<file path="src/rtl/mem_access_unit_if.sv">
// Data-memory bus between mem_access_unit (master) and the data memory (slave).
// One beat completes in any cycle where mem_req and mem_ack are both high.
interface mem_access_unit_if #(
  parameter int AW = 32
) ();
  logic          mem_req;
  logic          mem_we;
  logic [AW-1:0] mem_addr;
  logic [3:0]    mem_be;
  logic [31:0]   mem_wdata;
  logic          mem_ack;
  logic [31:0]   mem_rdata;

  modport master (
    output mem_req, mem_we, mem_addr, mem_be, mem_wdata,
    input  mem_ack, mem_rdata
  );

  modport slave (
    input  mem_req, mem_we, mem_addr, mem_be, mem_wdata,
    output mem_ack, mem_rdata
  );
endinterface

</file>
<file path="src/rtl/mem_access_unit.sv">
// mem_access_unit: executes pipeline loads/stores over a 32-bit handshaked
// data-memory bus. Doublewords take two beats; byte lanes are steered and
// load data is sign/zero-extended to 64 bits. The core is stalled until done.
//
// Optional build macro: LSU_MISALIGN_TRAP_EN
//   defined   -> misaligned word/doubleword accesses skip the bus and pulse
//                misalign together with done (rdata untouched)
//   undefined -> low address bits are ignored, misalign is tied to 0
//
// state | meaning
// ------+---------------------------------------------------------------
// IDLE  | waiting for an access; stall asserted combinationally if one shows up
// BEAT0 | first (or only) bus beat outstanding
// BEAT1 | upper word of a doubleword outstanding
// DONE  | one-cycle completion, done=1, no new access accepted
module mem_access_unit #(
  parameter int AW = 32
) (
  input  logic          clk,
  input  logic          reset,
  input  logic [1:0]    memwrite,
  input  logic          memread,
  input  logic [2:0]    readtype,
  input  logic [AW-1:0] addr,
  input  logic [63:0]   wdata,
  output logic          stall,
  output logic          done,
  output logic [63:0]   rdata,
  output logic          misalign,
  mem_access_unit_if.master bus
);

  typedef enum logic [1:0] {IDLE, BEAT0, BEAT1, DONE} state_t;
  typedef enum logic [1:0] {SZ_WORD, SZ_BYTE, SZ_DWORD} size_t;

  state_t state_q, state_d;

  logic        access;
  logic        acc_write;
  size_t       acc_size;
  logic        acc_unsigned;
  logic        acc_misaligned;
  logic        beat_ack;

  logic        write_q;
  size_t       size_q;
  logic        unsigned_q;
  logic [1:0]  lane_q;
  logic [31:0] wdata_hi_q;
  logic [31:0] lo_q;
  logic [63:0] load_ext;
  logic [7:0]  byte_sel;

  // Decode the incoming memory controls; a store takes priority over a load.
  always_comb begin
    access       = memread | (memwrite != 2'b00);
    acc_write    = (memwrite != 2'b00);
    acc_size     = SZ_WORD;
    acc_unsigned = 1'b0;
    if (acc_write) begin
      case (memwrite)
        2'b10:   acc_size = SZ_BYTE;
        2'b11:   acc_size = SZ_DWORD;
        default: acc_size = SZ_WORD;
      endcase
    end else begin
      case (readtype)
        3'b001: acc_unsigned = 1'b1;
        3'b010: acc_size = SZ_BYTE;
        3'b011: begin
          acc_size     = SZ_BYTE;
          acc_unsigned = 1'b1;
        end
        3'b100: acc_size = SZ_DWORD;
        default: begin
          acc_size     = SZ_WORD;
          acc_unsigned = 1'b0;
        end
      endcase
    end
`ifdef LSU_MISALIGN_TRAP_EN
    acc_misaligned = ((acc_size == SZ_WORD)  && (addr[1:0] != 2'b00)) ||
                     ((acc_size == SZ_DWORD) && (addr[2:0] != 3'b000));
`else
    acc_misaligned = 1'b0;
`endif
  end

  // A beat only counts while a request is actually outstanding.
  assign beat_ack = bus.mem_req & bus.mem_ack;

  // State register.
  always_ff @(posedge clk or posedge reset) begin
    if (reset) state_q <= IDLE;
    else       state_q <= state_d;
  end

  // Next-state logic plus the core-facing handshake outputs.
  always_comb begin
    state_d = state_q;
    stall   = 1'b0;
    done    = 1'b0;
    case (state_q)
      IDLE: begin
        if (access) begin
          state_d = acc_misaligned ? DONE : BEAT0;
          stall   = 1'b1;
        end
      end
      BEAT0: begin
        stall = 1'b1;
        if (beat_ack) state_d = (size_q == SZ_DWORD) ? BEAT1 : DONE;
      end
      BEAT1: begin
        stall = 1'b1;
        if (beat_ack) state_d = DONE;
      end
      DONE: begin
        done    = 1'b1;
        state_d = IDLE;
      end
      default: state_d = IDLE;
    endcase
    // The IDLE term depends on live inputs, so keep stall low through reset.
    if (reset) stall = 1'b0;
  end

  // Capture access attributes on acceptance; they steer the beats and the result.
  always_ff @(posedge clk or posedge reset) begin
    if (reset) begin
      write_q    <= 1'b0;
      size_q     <= SZ_WORD;
      unsigned_q <= 1'b0;
      lane_q     <= 2'b00;
      wdata_hi_q <= 32'h0;
    end else if ((state_q == IDLE) && access) begin
      write_q    <= acc_write;
      size_q     <= acc_size;
      unsigned_q <= acc_unsigned;
      lane_q     <= addr[1:0];
      wdata_hi_q <= wdata[63:32];
    end
  end

  // Registered bus outputs: held stable until ack, second beat follows the first ack.
  always_ff @(posedge clk or posedge reset) begin
    if (reset) begin
      bus.mem_req   <= 1'b0;
      bus.mem_we    <= 1'b0;
      bus.mem_addr  <= '0;
      bus.mem_be    <= 4'b0000;
      bus.mem_wdata <= 32'h0;
    end else begin
      case (state_q)
        IDLE: begin
          if (access && !acc_misaligned) begin
            bus.mem_req  <= 1'b1;
            bus.mem_we   <= acc_write;
            bus.mem_addr <= {addr[AW-1:2], 2'b00};
            if (acc_write && (acc_size == SZ_BYTE)) begin
              bus.mem_be    <= 4'b0001 << addr[1:0];
              bus.mem_wdata <= {4{wdata[7:0]}};
            end else begin
              bus.mem_be    <= 4'b1111;
              bus.mem_wdata <= acc_write ? wdata[31:0] : 32'h0;
            end
          end
        end
        BEAT0: begin
          if (beat_ack) begin
            if (size_q == SZ_DWORD) begin
              bus.mem_addr  <= bus.mem_addr + AW'(4);
              bus.mem_wdata <= write_q ? wdata_hi_q : 32'h0;
            end else begin
              bus.mem_req <= 1'b0;
            end
          end
        end
        BEAT1: begin
          if (beat_ack) bus.mem_req <= 1'b0;
        end
        default: ;
      endcase
    end
  end

  // Lane select and extension of a single-beat load.
  always_comb begin
    load_ext = 64'h0;
    case (lane_q)
      2'd0:    byte_sel = bus.mem_rdata[7:0];
      2'd1:    byte_sel = bus.mem_rdata[15:8];
      2'd2:    byte_sel = bus.mem_rdata[23:16];
      default: byte_sel = bus.mem_rdata[31:24];
    endcase
    if (size_q == SZ_BYTE) begin
      load_ext = unsigned_q ? {56'h0, byte_sel} : {{56{byte_sel[7]}}, byte_sel};
    end else begin
      load_ext = unsigned_q ? {32'h0, bus.mem_rdata}
                            : {{32{bus.mem_rdata[31]}}, bus.mem_rdata};
    end
  end

  // Load result: updated only by the final beat of a load, so stores leave it alone.
  always_ff @(posedge clk or posedge reset) begin
    if (reset) begin
      rdata <= 64'h0;
      lo_q  <= 32'h0;
    end else if (beat_ack && !write_q) begin
      if ((state_q == BEAT0) && (size_q == SZ_DWORD)) lo_q <= bus.mem_rdata;
      else if (state_q == BEAT1)                        rdata <= {bus.mem_rdata, lo_q};
      else                                              rdata <= load_ext;
    end
  end

`ifdef LSU_MISALIGN_TRAP_EN
  // The trap pulse lines up with the DONE cycle that directly follows IDLE.
  always_ff @(posedge clk or posedge reset) begin
    if (reset) misalign <= 1'b0;
    else       misalign <= (state_q == IDLE) && access && acc_misaligned;
  end
`else
  assign misalign = 1'b0;
`endif

endmodule

</file>
<file path="src/flat_wrapper.sv">
// flat-port wrapper written by rule: the top's interface ports become plain ports
module mem_access_unit_flat 
#(
  parameter int AW = 32
)
  (clk, reset, memwrite, memread, readtype, addr, wdata, stall, done, rdata, misalign, bus_mem_req, bus_mem_we, bus_mem_addr, bus_mem_be, bus_mem_wdata, bus_mem_ack, bus_mem_rdata);
  mem_access_unit_if #(.AW(AW)) bus_i ();
  input  logic clk;
  input  logic reset;
  input  logic [1:0] memwrite;
  input  logic memread;
  input  logic [2:0] readtype;
  input  logic [AW-1:0] addr;
  input  logic [63:0] wdata;
  output logic stall;
  output logic done;
  output logic [63:0] rdata;
  output logic misalign;
  output wire logic [$bits(bus_i.mem_req)-1:0] bus_mem_req;
  output wire logic [$bits(bus_i.mem_we)-1:0] bus_mem_we;
  output wire logic [$bits(bus_i.mem_addr)-1:0] bus_mem_addr;
  output wire logic [$bits(bus_i.mem_be)-1:0] bus_mem_be;
  output wire logic [$bits(bus_i.mem_wdata)-1:0] bus_mem_wdata;
  input wire logic [$bits(bus_i.mem_ack)-1:0] bus_mem_ack;
  input wire logic [$bits(bus_i.mem_rdata)-1:0] bus_mem_rdata;
  assign bus_mem_req = bus_i.mem_req;
  assign bus_mem_we = bus_i.mem_we;
  assign bus_mem_addr = bus_i.mem_addr;
  assign bus_mem_be = bus_i.mem_be;
  assign bus_mem_wdata = bus_i.mem_wdata;
  assign bus_i.mem_ack = bus_mem_ack;
  assign bus_i.mem_rdata = bus_mem_rdata;
  mem_access_unit #(.AW(AW)) u_core (.clk(clk), .reset(reset), .memwrite(memwrite), .memread(memread), .readtype(readtype), .addr(addr), .wdata(wdata), .stall(stall), .done(done), .rdata(rdata), .misalign(misalign), .bus(bus_i));
endmodule
</file>
<file path="config.mk">
export PLATFORM = asap7
export DESIGN_NAME = mem_access_unit_flat
export DESIGN_NICKNAME = d
export VERILOG_FILES = /design/src/rtl/mem_access_unit_if.sv /design/src/rtl/mem_access_unit.sv /design/src/flat_wrapper.sv
export SDC_FILE = /design/constraint.sdc
export NUM_CORES = 1
export LEC_CHECK = 0
export ABC_AREA = 1
export BUFFER_PORTS_ARGS = -buffer_cell BUFx2_ASAP7_75t_R
export CAP_MARGIN = 10
export CELL_PAD_IN_SITES_DETAIL_PLACEMENT = 0
export CELL_PAD_IN_SITES_GLOBAL_PLACEMENT = 2
export CORE_ASPECT_RATIO = 1.1
export CORE_MARGIN = 2
export CORE_UTILIZATION = 36
export CORNER = TC
export CTS_CLUSTER_DIAMETER = 30
export DETAILED_ROUTE_END_ITERATION = 7
export HOLD_SLACK_MARGIN = 8.0
export PLACE_DENSITY = 0.9
export SLEW_MARGIN = 20
export SYNTH_ARGS = -nofsm -noshare
export SYNTH_HDL_FRONTEND = slang
export SYNTH_SLANG_ARGS = --single-unit
</file>
<file path="constraint.sdc">
# times in ps, capacitances in fF
create_clock -name clk -period 830 [get_ports clk]
set_input_delay 41.5 -clock clk [delete_from_list [all_inputs] [get_ports clk]]
set_output_delay 41.5 -clock clk [all_outputs]
set_load 2 [all_outputs]
</file>
Word level (Yosys, flattened, before mapping)
Index checks and enable logic that the tools add are counted.
{"block": "classes", "n_reduce_logical": 19, "n_eq_ne": 19, "n_addsub": 1, "muxes": 36, "bitwise": 3, "shift": 1}
{"cell": "$mux W32", "n": 9}
{"cell": "$mux W64", "n": 4}
{"cell": "$pmux W32 S2", "n": 2}
{"cell": "$add A32 B3 Y32 const B", "n": 1}
{"cell": "$pmux W8 S3", "n": 1}
{"cell": "$eq A2 B2 Y1 const B", "n": 6}
{"cell": "$mux W1", "n": 10}
{"cell": "$eq A2 B1 Y1 const B", "n": 4}
{"cell": "$mux W2", "n": 4}
{"cell": "$ne A2 B1 Y1 const B", "n": 4}
{"cell": "$pmux W2 S2", "n": 2}
{"cell": "$pmux W2 S4", "n": 1}
{"cell": "$eq A3 B2 Y1 const B", "n": 2}
{"cell": "$reduce_and A2 Y1", "n": 3}
{"cell": "$reduce_or A2 Y1", "n": 3}
{"cell": "$reduce_and A5 Y1", "n": 1}
{"cell": "$logic_and A1 B1 Y1", "n": 4}
{"cell": "$logic_not A2 Y1", "n": 2}
{"cell": "$mux W4", "n": 1}
{"cell": "$reduce_and A4 Y1", "n": 1}
{"cell": "$reduce_bool A2 Y1", "n": 2}
{"cell": "$shl A1 B2 Y4 const A", "n": 1}
{"cell": "$eq A3 B1 Y1 const B", "n": 1}
{"cell": "$eq A3 B3 Y1 const B", "n": 1}
{"cell": "other kinds (9)", "n": 9}
{"block": "word_totals", "elab_cells": 92, "register_bits": 206, "in_bits": 137, "out_inout_bits": 137}

Depth between registers and ports, before layout
Gate-level depths: netlist of run 1.
{"block": "logic_depth", "ltp_word": 9, "ltp_mapped": 10, "mapped_depth_nobuf": 9}

Worst setup path after synthesis of run 1
OpenSTA, ideal clock, no wires.
{"block": "synth_timing", "path_kind": "input-to-output", "startpoint": "in reset", "endpoint": "out stall", "t_arrival_ps": 765.5, "path_stages": 2, "required_ps": 788.5, "n_path_buf": 0, "path_slack_ps": 23.0, "path_cell_list": "INVx1 -> OA21x2"}
{"block": "synth_via", "elab_chain_len": 1}
{"element": "from (decl)", "line": "flat_wrapper.sv:9", "rtl": "input logic reset;"}
{"element": "$mux W1", "line": "mem_access_unit.sv:125", "rtl": "if (reset) stall = 1'b0;"}
{"element": "to (decl)", "line": "flat_wrapper.sv:15", "rtl": "output logic stall;"}
No other way between the ends.

Final worst setup path of run 1
{"block": "layout_timing", "startpoint": "reg u_core.state_q[1]", "endpoint": "out stall"}
{"block": "layout_via", "elab_chain_len": 4, "elab_cells_between_ends": 6, "cone_classes": "eq/ne (2); mux (2); reduce/logical (2)"}
{"element": "from (decl)", "line": "mem_access_unit.sv:36", "rtl": "state_t state_q, state_d;"}
{"element": "from (signal assigned)", "line": "mem_access_unit.sv:95", "rtl": "else state_q <= state_d;"}
{"element": "$eq A2 B2 Y1 / $eq A2 B1 Y1 (equally long branches)", "line": "mem_access_unit.sv:103", "rtl": "case (state_q)"}
{"element": "$reduce_or A2 Y1 (no source line)"}
{"element": "$pmux W1 S2 *", "line": "mem_access_unit.sv:103"}
{"element": "$mux W1 *", "line": "mem_access_unit.sv:125"}
Every way passes the cells marked *; elsewhere a longest branch is shown, timed or not.

==> impl_metrics.ini, run 1 <==
[sta]
hold_slack_ps = 4.46
grt_setup_unrepaired = no
maxSlewHeadroom_pct = 24.4
fin_crit_ps = 497
worst_slew_pin_slew_ps = 242
finalSetupTns_ps = 0
drv_slew = 0
setup_viol = 0
fin_crit_sh_pct = 59.9
clock.fmax_mhz = 2010
finClkSkew_ps = 7.47
hold_viol_final = 0

[critical_path]
cp-endpoint = stall
cp-end-kind = output port
critPathLaunchType = flip-flop
cp.required_ps = 789
worstReg2RegStart = u_core.state_q[1]$_DFFE_PP0P_
startpoint = u_core.state_q[1]$_DFFE_PP0P_
crit_type = flip-flop to output port
rr_endpoint = u_core.bus.mem_addr[7]$_DFFE_PP0P_
rr_worst_depth = 9
r2r_setup_slack_ps = 371
cp.arrival_ps = 456
critPathMaxFanout = 33

[place]
gp_congestion = 0.569
dpl.hpwl_mm = 3.48
port_buffers = 270

[cts]
cts_hold_buf = 185
cts_resized = 0
ctsLongestPathBuffers = 3
clk_latency_ps = 83
cts.clk_slew.worst_paths_ps = 16
cts_tree = done
postCtsSetupBuffers = 0
cts_root_buffer = BUFx8
cts_made_buffers = 14
htreeDepth = 1
clock_sinks = 203

[drt]
avgRoutedWirePerCell_um = 2.33
drt_iter0_markers = 250
viasPerCell = 6.61
remaining_drc_errors = 0
wirelength_mm = 4.91
vias = 13900
ant_nets = 0
dr.pass1.iters = 4

[status]
status = finished, final reports clean

[layout]
drive_above_1_share_pct = 31.4
nets = 2066
diodes = 0
post-route-util_pct = 47.0
area_growth_pct = 28.0
register_area_um2 = 77.0
fillers = 2525
multiInputGateArea_um2 = 81.5

[yosys]
postSynth.asyncResetShare_pct = 100
synth_warnings = 1
seq_area_frac_synth_pct = 44.2
synth_seq_cells = 203
avgSynthCellArea_um2 = 0.132
synth_cell_types = 31
netlist.area_leader.share_pct = 44.2
netlist_area_um2 = 174
syn_inst = 1317
synthTopCellsByArea = DFFASRHQNx1, AO21x1, NOR2x1
yosysTopAreaCell = DFFASRHQNx1
synthFlopType = DFFASRHQNx1

[global_routing]
grt-ovfl-total = 0
grt_pass1_vias = 12900
grt_first_pass_wirelength_mm = 7.40
grt_usage_pct = 8.49
grt_max_degree = 123

[power]
power_leakage_nw = 147
finalPower_mw = 1.84
p_int_mw = 1.05
pwr-share-clk_pct = 13.2
p_sw_mw = 0.794
combPwrFrac_pct = 54.2
peakVddDrop_v = 0.00326
seq_power_share_pct = 32.6
p_sw_share_pct = 43.0
pwr_density_cell_nw_per_um2 = 8280

[floorplan]
coreArea_um2 = 474
die_y_um = 27.1
dieArea_um2 = 675
rows = 84
io_pins = 274
initial_core_util_pct = 36.7
die_width_um = 25.0

[job]
cap_violations = 0

[worst_hold_path]
hp-class = primary input to asynchronous set/reset pin
## cells by family after synthesis
kind of cell,Yosys count,share of synthesized area (%)
other cells,2,0.0503
compound gates,476,28.8
flops,203,44.2
simple gates,352,18.0
buf+inv,284,8.89
## routing by layer
layer	wire length, um	vias to the layer above	GRT usage [%]
M7	0	-	0
M6	0	0	0
M5	150	2	1.71
M4	628	134	3.96
M3	2300	804	16.6
M2	1830	7722	19.3
M1	-	5249	-
## stage by stage
| stage | setup WS [ps] | std cells | instance area (um^2) |
|---|---|---|---|
| 6_report | 333 | 2104 | 223 |
| 5_1_grt | 311 | 2104 | 223 |
| 4_1_cts | 330 | 2099 | 222 |
| 3_5_place_dp | 367 | 1891 | 203 |
| 3_3_place_gp | 371 | 1889 | 202 |
| 2_1_floorplan | 23.0 | 1521 | 183 |
## registers in the layout, summed over array words and instances (netlist names)
| signal | cells |
|---|---|
| u_core.size_q | 2 |
| u_core.bus.mem_req | 1 |
| u_core.unsigned_q | 1 |
| u_core.lo_q | 32 |
| u_core.bus.mem_addr | 30 |
| u_core.rdata | 64 |
| u_core.bus.mem_wdata | 32 |
| u_core.wdata_hi_q | 32 |
| u_core.write_q | 1 |
| u_core.lane_q | 2 |
| u_core.bus.mem_be | 4 |
| u_core.state_q | 2 |
## power groups by stage
stage	sequential (mW)	combinational, mW	clock [mW]
CTS	0.601	1.00	0.247
global route	0.610	1.06	0.255
detailed placement	0.606	0.983	0
finish	0.601	1.00	0.243
floorplan	0.590	0.810	0
global placement	0.606	0.976	0
## synthesized netlist by cell type (all sizes together) (5+ instances only)
cell type	n
DFFASRHQN	203
AO21	202
INV	202
NOR2	171
AOI21	108
NAND2	97
BUF	82
OAI21	79
AND2	55
OA21	39
OAI22	27
AND3	11
AO32	8
AO22	6
OR3	6
NAND3	5
## final cells by class
type	instances	share of cell area, %
Multi-Input combinational cell	828	36.6
Sequential cell	203	34.6
Timing Repair Buffer	474	16.1
Tie cell	206	4.05
Inverter	202	4.03
Clock buffer	21	2.42
Tap cell	168	2.20
Clock inverter	2	0.0720
## placed cells by master (no fill, tap or decap), drive strengths merged
| cell type | count |
|---|---|
| OR2 | 4 |
| OAI21 | 79 |
| BUF | 495 |
| AND4 | 1 |
| TIEHI | 203 |
| DFFASRHQN | 203 |
| NAND2 | 97 |
| AND2 | 55 |
| NOR3 | 1 |
| AND3 | 11 |
| OR4 | 1 |
| NOR2 | 171 |
| AOI21 | 108 |
| AOI22 | 2 |
| OR3 | 6 |
| OA22 | 3 |
| OA21 | 39 |
| TIELO | 3 |
| OAI22 | 27 |
| AO221 | 2 |
| INV | 204 |
| AO22 | 6 |
| AO21 | 202 |
| AO32 | 8 |
| NAND3 | 5 |
## critical path, stage by stage (launching register included)
cell and delay, ps:
DFFASRHQNx1 82, INVx2 20, NOR2x2 54, INVx2 91, NAND2x1 48, OA21x2 30, BUFx2 25
## worst min path at each step
stage                                      from                                 end  slack (ps)
global route                          wdata[54]   u_core.wdata_hi_q[22]$_DFFE_PP0P_           8
CTS                                   wdata[40]    u_core.wdata_hi_q[8]$_DFFE_PP0P_           8
detailed placement  u_core.rdata[1]$_DFFE_PP0P_         u_core.rdata[1]$_DFFE_PP0P_          60
global placement    u_core.rdata[1]$_DFFE_PP0P_         u_core.rdata[1]$_DFFE_PP0P_          58
floorplan                               addr[6]  u_core.bus.mem_addr[6]$_DFFE_PP0P_          49
finish                                    reset      u_core.bus.mem_req$_DFFE_PP0P_           4
Note: power is estimated with default switching activity, not from simulation.
==> inputs of run 2 (changes only) <==
==> constraint.sdc (replaced) <==
# times in ps, capacitances in fF
create_clock -name clk -period 500 [get_ports clk]
set_input_delay 25 -clock clk [delete_from_list [all_inputs] [get_ports clk]]
set_output_delay 25 -clock clk [all_outputs]
set_load 2 [all_outputs]
==> run 2 against run 1 <==
Effect of this change:
- combinational power increased by 78%
- register-to-register slack worse by 270 ps
- global-route usage up 0.23 points
==> impl_metrics.ini, run 2 (same netlist as run 1, synthesis figures left out) <==
[cts]
cts.clk_slew.worst_paths_ps = 24
cts_resized = 0
clk_latency_ps = 81
cts_made_buffers = 14
cts_tree = done
cts_hold_buf = 343
clock_sinks = 203
postCtsSetupBuffers = 0
ctsLongestPathBuffers = 3
htreeDepth = 1
cts_root_buffer = BUFx8

[sta]
finClkSkew_ps = 6.81
fin_crit_ps = 482
clock.fmax_mhz = 2080
worst_slew_pin_slew_ps = 268
setup_viol = 0
drv_slew = 0
hold_slack_ps = 9.35
hold_viol_final = 0
maxSlewHeadroom_pct = 16.4
finalSetupTns_ps = 0
fin_crit_sh_pct = 96.3
grt_setup_unrepaired = no

[drt]
remaining_drc_errors = 0
avgRoutedWirePerCell_um = 2.22
drt_iter0_markers = 378
viasPerCell = 6.48
vias = 14700
ant_nets = 0
wirelength_mm = 5.02
dr.pass1.iters = 4

[layout]
top_register = u_core.rdata
nets = 2223
final-instance-count-excl-fill = 2262
largest_reg_flops = 64
area_growth_pct = 34.3
diodes = 0
final_common_cell = BUFx2
final_cell_mix = BUFx2, DFFASRHQNx1, TIEHIx1
post-route-util_pct = 49.3
drive_above_1_share_pct = 36.5

[critical_path]
critPathLaunchType = flip-flop
critPathMaxFanout = 64
cp.arrival_ps = 457
cp.required_ps = 475
cp-end-kind = output port
crit_chain = NAND2x1 -> AO21x2 -> INVx2 -> BUFx3 -> OA21x2 -> BUFx2
cp_slowest_cell = DFFASRHQNx1
max_stage_delay_ps = 82
crit_type = flip-flop to output port

[global_routing]
grt_usage_pct = 8.72
grt_first_pass_wirelength_mm = 7.65
grt_max_degree = 106
grt-ovfl-total = 0
grt_pass1_vias = 13600

[place]
dp_cells = 1894
dpl.hpwl_mm = 3.52
gp_congestion = 0.564
port_buffers = 270

[floorplan]
dieArea_um2 = 675
initial_core_util_pct = 36.7
rows = 84
die_width_um = 25.0
die_y_um = 27.1
io_pins = 274
coreArea_um2 = 474

[power]
pwr_density_cell_nw_per_um2 = 13700
power_leakage_nw = 157
peakVddDrop_v = 0.00600
finalPower_mw = 3.19

[status]
status = finished, final reports clean

[job]
cap_violations = 0

[worst_hold_path]
hp-class = primary input to flip-flop
## run 2: changes by cell type in the layout (fill, tap and decap cells not counted), moves of 2 or more
cell    change
BUFx2     +157
BUFx3       +4
BUFx10      +2
BUFx24      -2
INVx4       -2
## run 2: cell type report
cell class | count | area (um^2)
tie | 206 | 9.01
fill | 2484 | 240
tap | 168 | 4.90
multi-input combinational | 828 | 81.5
timing repair buffer | 631 | 46.5
sequential | 203 | 77.0
inverter | 202 | 8.98
clock inverter | 1 | 0.0729
clock buffer | 23 | 5.69
## run 2: worst max-delay path: cells and delay by family (launching register included)
kind            cells  cell delay, ps
compound gates      2             114
buf+inv             3             127
flops               1              82
simple gates        1              20
## run 2: final timing paths
check                                              start                                    to  slack [ps]  cells after the start
setup / recovery           u_core.state_q[1]$_DFFE_PP0P_                                 stall          18                      6
hold / removal                                 wdata[15]  u_core.bus.mem_wdata[15]$_DFFE_PP0P_           9                      6
setup reg to reg           u_core.state_q[1]$_DFFE_PP0P_         u_core.unsigned_q$_DFFE_PP0P_          96                      8
hold reg to reg              u_core.rdata[1]$_DFFE_PP0P_           u_core.rdata[1]$_DFFE_PP0P_          62                      1
max in group asynchronous                          reset     u_core.wdata_hi_q[27]$_DFFE_PP0P_         401                      5
min in group asynchronous                          reset   u_core.bus.mem_addr[15]$_DFFE_PP0P_          17                      5
## run 2: report_power, final
part / total, mW / leakage, nW / internal [mW] / switching [mW]
Sequential: 0.996 / 35.4 / 0.819 / 0.178
Clock: 0.415 / 8.77 / 0.236 / 0.178
Combinational: 1.78 / 112 / 0.781 / 0.997
Total: 3.19 / 157 / 1.84 / 1.35
## run 2: through the flow
stage          area (um^2)  setup slack, ps
6_report               234             18.3
2_1_floorplan          183             69.0
3_5_place_dp           203              105
3_3_place_gp           203              114
5_1_grt                234             8.50
4_1_cts                234             24.7
## run 2: per-layer routing
layer,up-vias,wire [um],GRT usage [%]
M5,2,140,1.38
M3,938,2400,17.6
M1,5564,-,-
M6,0,0,0
M2,8023,1830,19.9
M7,-,0,0
M4,141,649,3.66
==> inputs of run 3 (changes only) <==
--- a/config.mk
+++ b/config.mk
@@ -18,6 +18,7 @@
 export DETAILED_ROUTE_END_ITERATION = 7
 export HOLD_SLACK_MARGIN = 8.0
 export PLACE_DENSITY = 0.9
+export RECOVER_POWER = 25
 export SLEW_MARGIN = 20
 export SYNTH_ARGS = -nofsm -noshare
 export SYNTH_HDL_FRONTEND = slang
==> run 3 against run 2 <==
Effect of this change:
- the run now ends with capacitance limit, slew limit unresolved
- core utilization about the same
- clock power about the same
- worst hold slack about the same
- register-to-register slack got worse by 2 ps
- critical path depth unchanged
- sequential cell count unchanged
- critical path type unchanged
- largest power group unchanged
==> impl_metrics.ini, run 3 (same netlist as run 1, synthesis figures left out) <==
[status]
violations = capacitance limit, slew limit
status = finished, violations left

[critical_path]
cp.required_ps = 475
rr_endpoint = u_core.unsigned_q$_DFFE_PP0P_
crit_type = flip-flop to output port
worstReg2RegStart = u_core.state_q[1]$_DFFE_PP0P_
critPathLaunchType = flip-flop
cp.arrival_ps = 455
critPathMaxFanout = 64
rr_worst_depth = 8
r2r_setup_slack_ps = 94
cp-end-kind = output port

[power]
seq_power_share_pct = 31.3
pwr_density_cell_nw_per_um2 = 13700
combPwrFrac_pct = 55.7
p_sw_share_pct = 42.4
p_int_mw = 1.84
peakVddDrop_v = 0.00601
p_sw_mw = 1.35
power_leakage_nw = 156
pwr-share-clk_pct = 13.0

[cts]
cts_root_buffer = BUFx8
cts.clk_slew.worst_paths_ps = 23
ctsLongestPathBuffers = 3
htreeDepth = 1
cts_tree = done
clk_latency_ps = 82
clock_sinks = 203
cts_made_buffers = 14

[layout]
register_area_um2 = 77.0
area_growth_pct = 34.2
final_area_um2 = 233
multiInputGateArea_um2 = 81.5
drive_above_1_share_pct = 36.5
fillers = 2483
top_register = u_core.rdata
nets = 2223
largest_reg_flops = 64
diodes = 0
final_common_cell = BUFx2
final_cell_mix = BUFx2, DFFASRHQNx1, TIEHIx1

[sta]
clock.fmax_mhz = 2080
maxSlewHeadroom_pct = -50.5
finalSetupTns_ps = 0
hold_viol_final = 0
fin_crit_ps = 480
finClkSkew_ps = 6.79
setup_viol = 0
fin_crit_sh_pct = 96.1
worst_slew_pin_slew_ps = 482
drv_slew = 192
grt_setup_unrepaired = no

[global_routing]
grt_pass1_vias = 13600
grt_max_degree = 106
grt-ovfl-total = 0
grt_first_pass_wirelength_mm = 7.65
grt_usage_pct = 8.72

[place]
placed_cell_area_um2 = 203
port_buffers = 270
gp_congestion = 0.564
dpl.hpwl_mm = 3.52

[floorplan]
die_width_um = 25.0
dieArea_um2 = 675
coreArea_um2 = 474
initial_core_util_pct = 36.7
io_pins = 274
die_y_um = 27.1
rows = 84

[job]
cap_violations = 1

[drt]
routed-wl-m4_um = 646
dr.pass1.iters = 4
ant_nets = 0
vias = 14600
wl_m2_mm = 1.84
drt_iter0_markers = 334
remaining_drc_errors = 0
wirelength_mm = 5.03
avgRoutedWirePerCell_um = 2.22
m3_length_mm = 2.41
viasPerCell = 6.47

[worst_hold_path]
hold_path_depth = 6
holdPathEnd = u_core.bus.mem_wdata[15]$_DFFE_PP0P_
hp-class = primary input to flip-flop
hp-start = wdata[15]
[run 3: cell types whose count changed in the layout (fill, tap and decap cells not counted)]
cell and change:
INVx5 -1, BUFx2 +2, BUFx6f -2, INVx1 +1
[run 3: critical path: stages (launching register included)]
cell and delay [ps]:
DFFASRHQNx1 82, NAND2x1 20, AO21x2 61, INVx2 22
BUFx3 82, OA21x2 52, BUFx2 24
[run 3: worst max-delay path by stage]
stage	slack (ps)	endpoint	depth (start not counted)	start
after floorplan	69	stall	2	reset
after global placement	114	u_core.bus.mem_addr[8]$_DFFE_PP0P_	7	u_core.state_q[1]$_DFFE_PP0P_
after detailed placement	105	u_core.bus.mem_addr[8]$_DFFE_PP0P_	7	u_core.state_q[1]$_DFFE_PP0P_
after CTS	25	stall	6	u_core.state_q[1]$_DFFE_PP0P_
after global routing	9	stall	6	u_core.state_q[1]$_DFFE_PP0P_
final	20	stall	6	u_core.state_q[1]$_DFFE_PP0P_
[run 3: power by group through the flow]
stage                     registers [mW]  logic (mW)  clock network, mW
final                              0.998        1.78              0.415
after global routing                1.01        1.88              0.433
after CTS                          0.998        1.78              0.419
after detailed placement            1.01        1.63                  0
after global placement              1.01        1.62                  0
after floorplan                    0.977        1.34                  0
[run 3: repair_timing]
item / in CTS / in global routing
hold buffers: 343 / 1
gates resized for setup: 0 / 0
setup buffers: 0 / 0
hold endpoints to repair: 214 / 1
[run 3: area by class of cell]
class                      instances  area share (%)
multi-input combinational        828            34.9
sequential                       203            33.0
timing repair buffer             631            19.9
tie                              206            3.86
inverter                         202            3.82
clock buffer                      23            2.44
tap                              168            2.10
clock inverter                     1          0.0312
[run 3: metrics by stage]
stage / util [%] / power [mW] / worst slack, ps / cells / hold slack, ps
3_3_place_gp: 42.8 / 2.63 / 114 / 1894 / 38.3
4_1_cts: 49.3 / 3.20 / 24.7 / 2261 / 8.04
5_1_grt: 49.2 / 3.32 / 8.50 / 2262 / 8.31
2_1_floorplan: - / 2.32 / 69.0 / 1521 / 32.4
3_5_place_dp: 42.8 / 2.64 / 105 / 1894 / 38.1
6_report: 49.2 / 3.19 / 19.5 / 2262 / 9.33
[run 3: layer usage]
metal / vias up / GRT usage (%)
M5: 4 / 1.38
M3: 937 / 17.6
M6: 0 / 0
M1: 5564 / -
M2: 7983 / 19.9
M4: 140 / 3.66
M7: - / 0
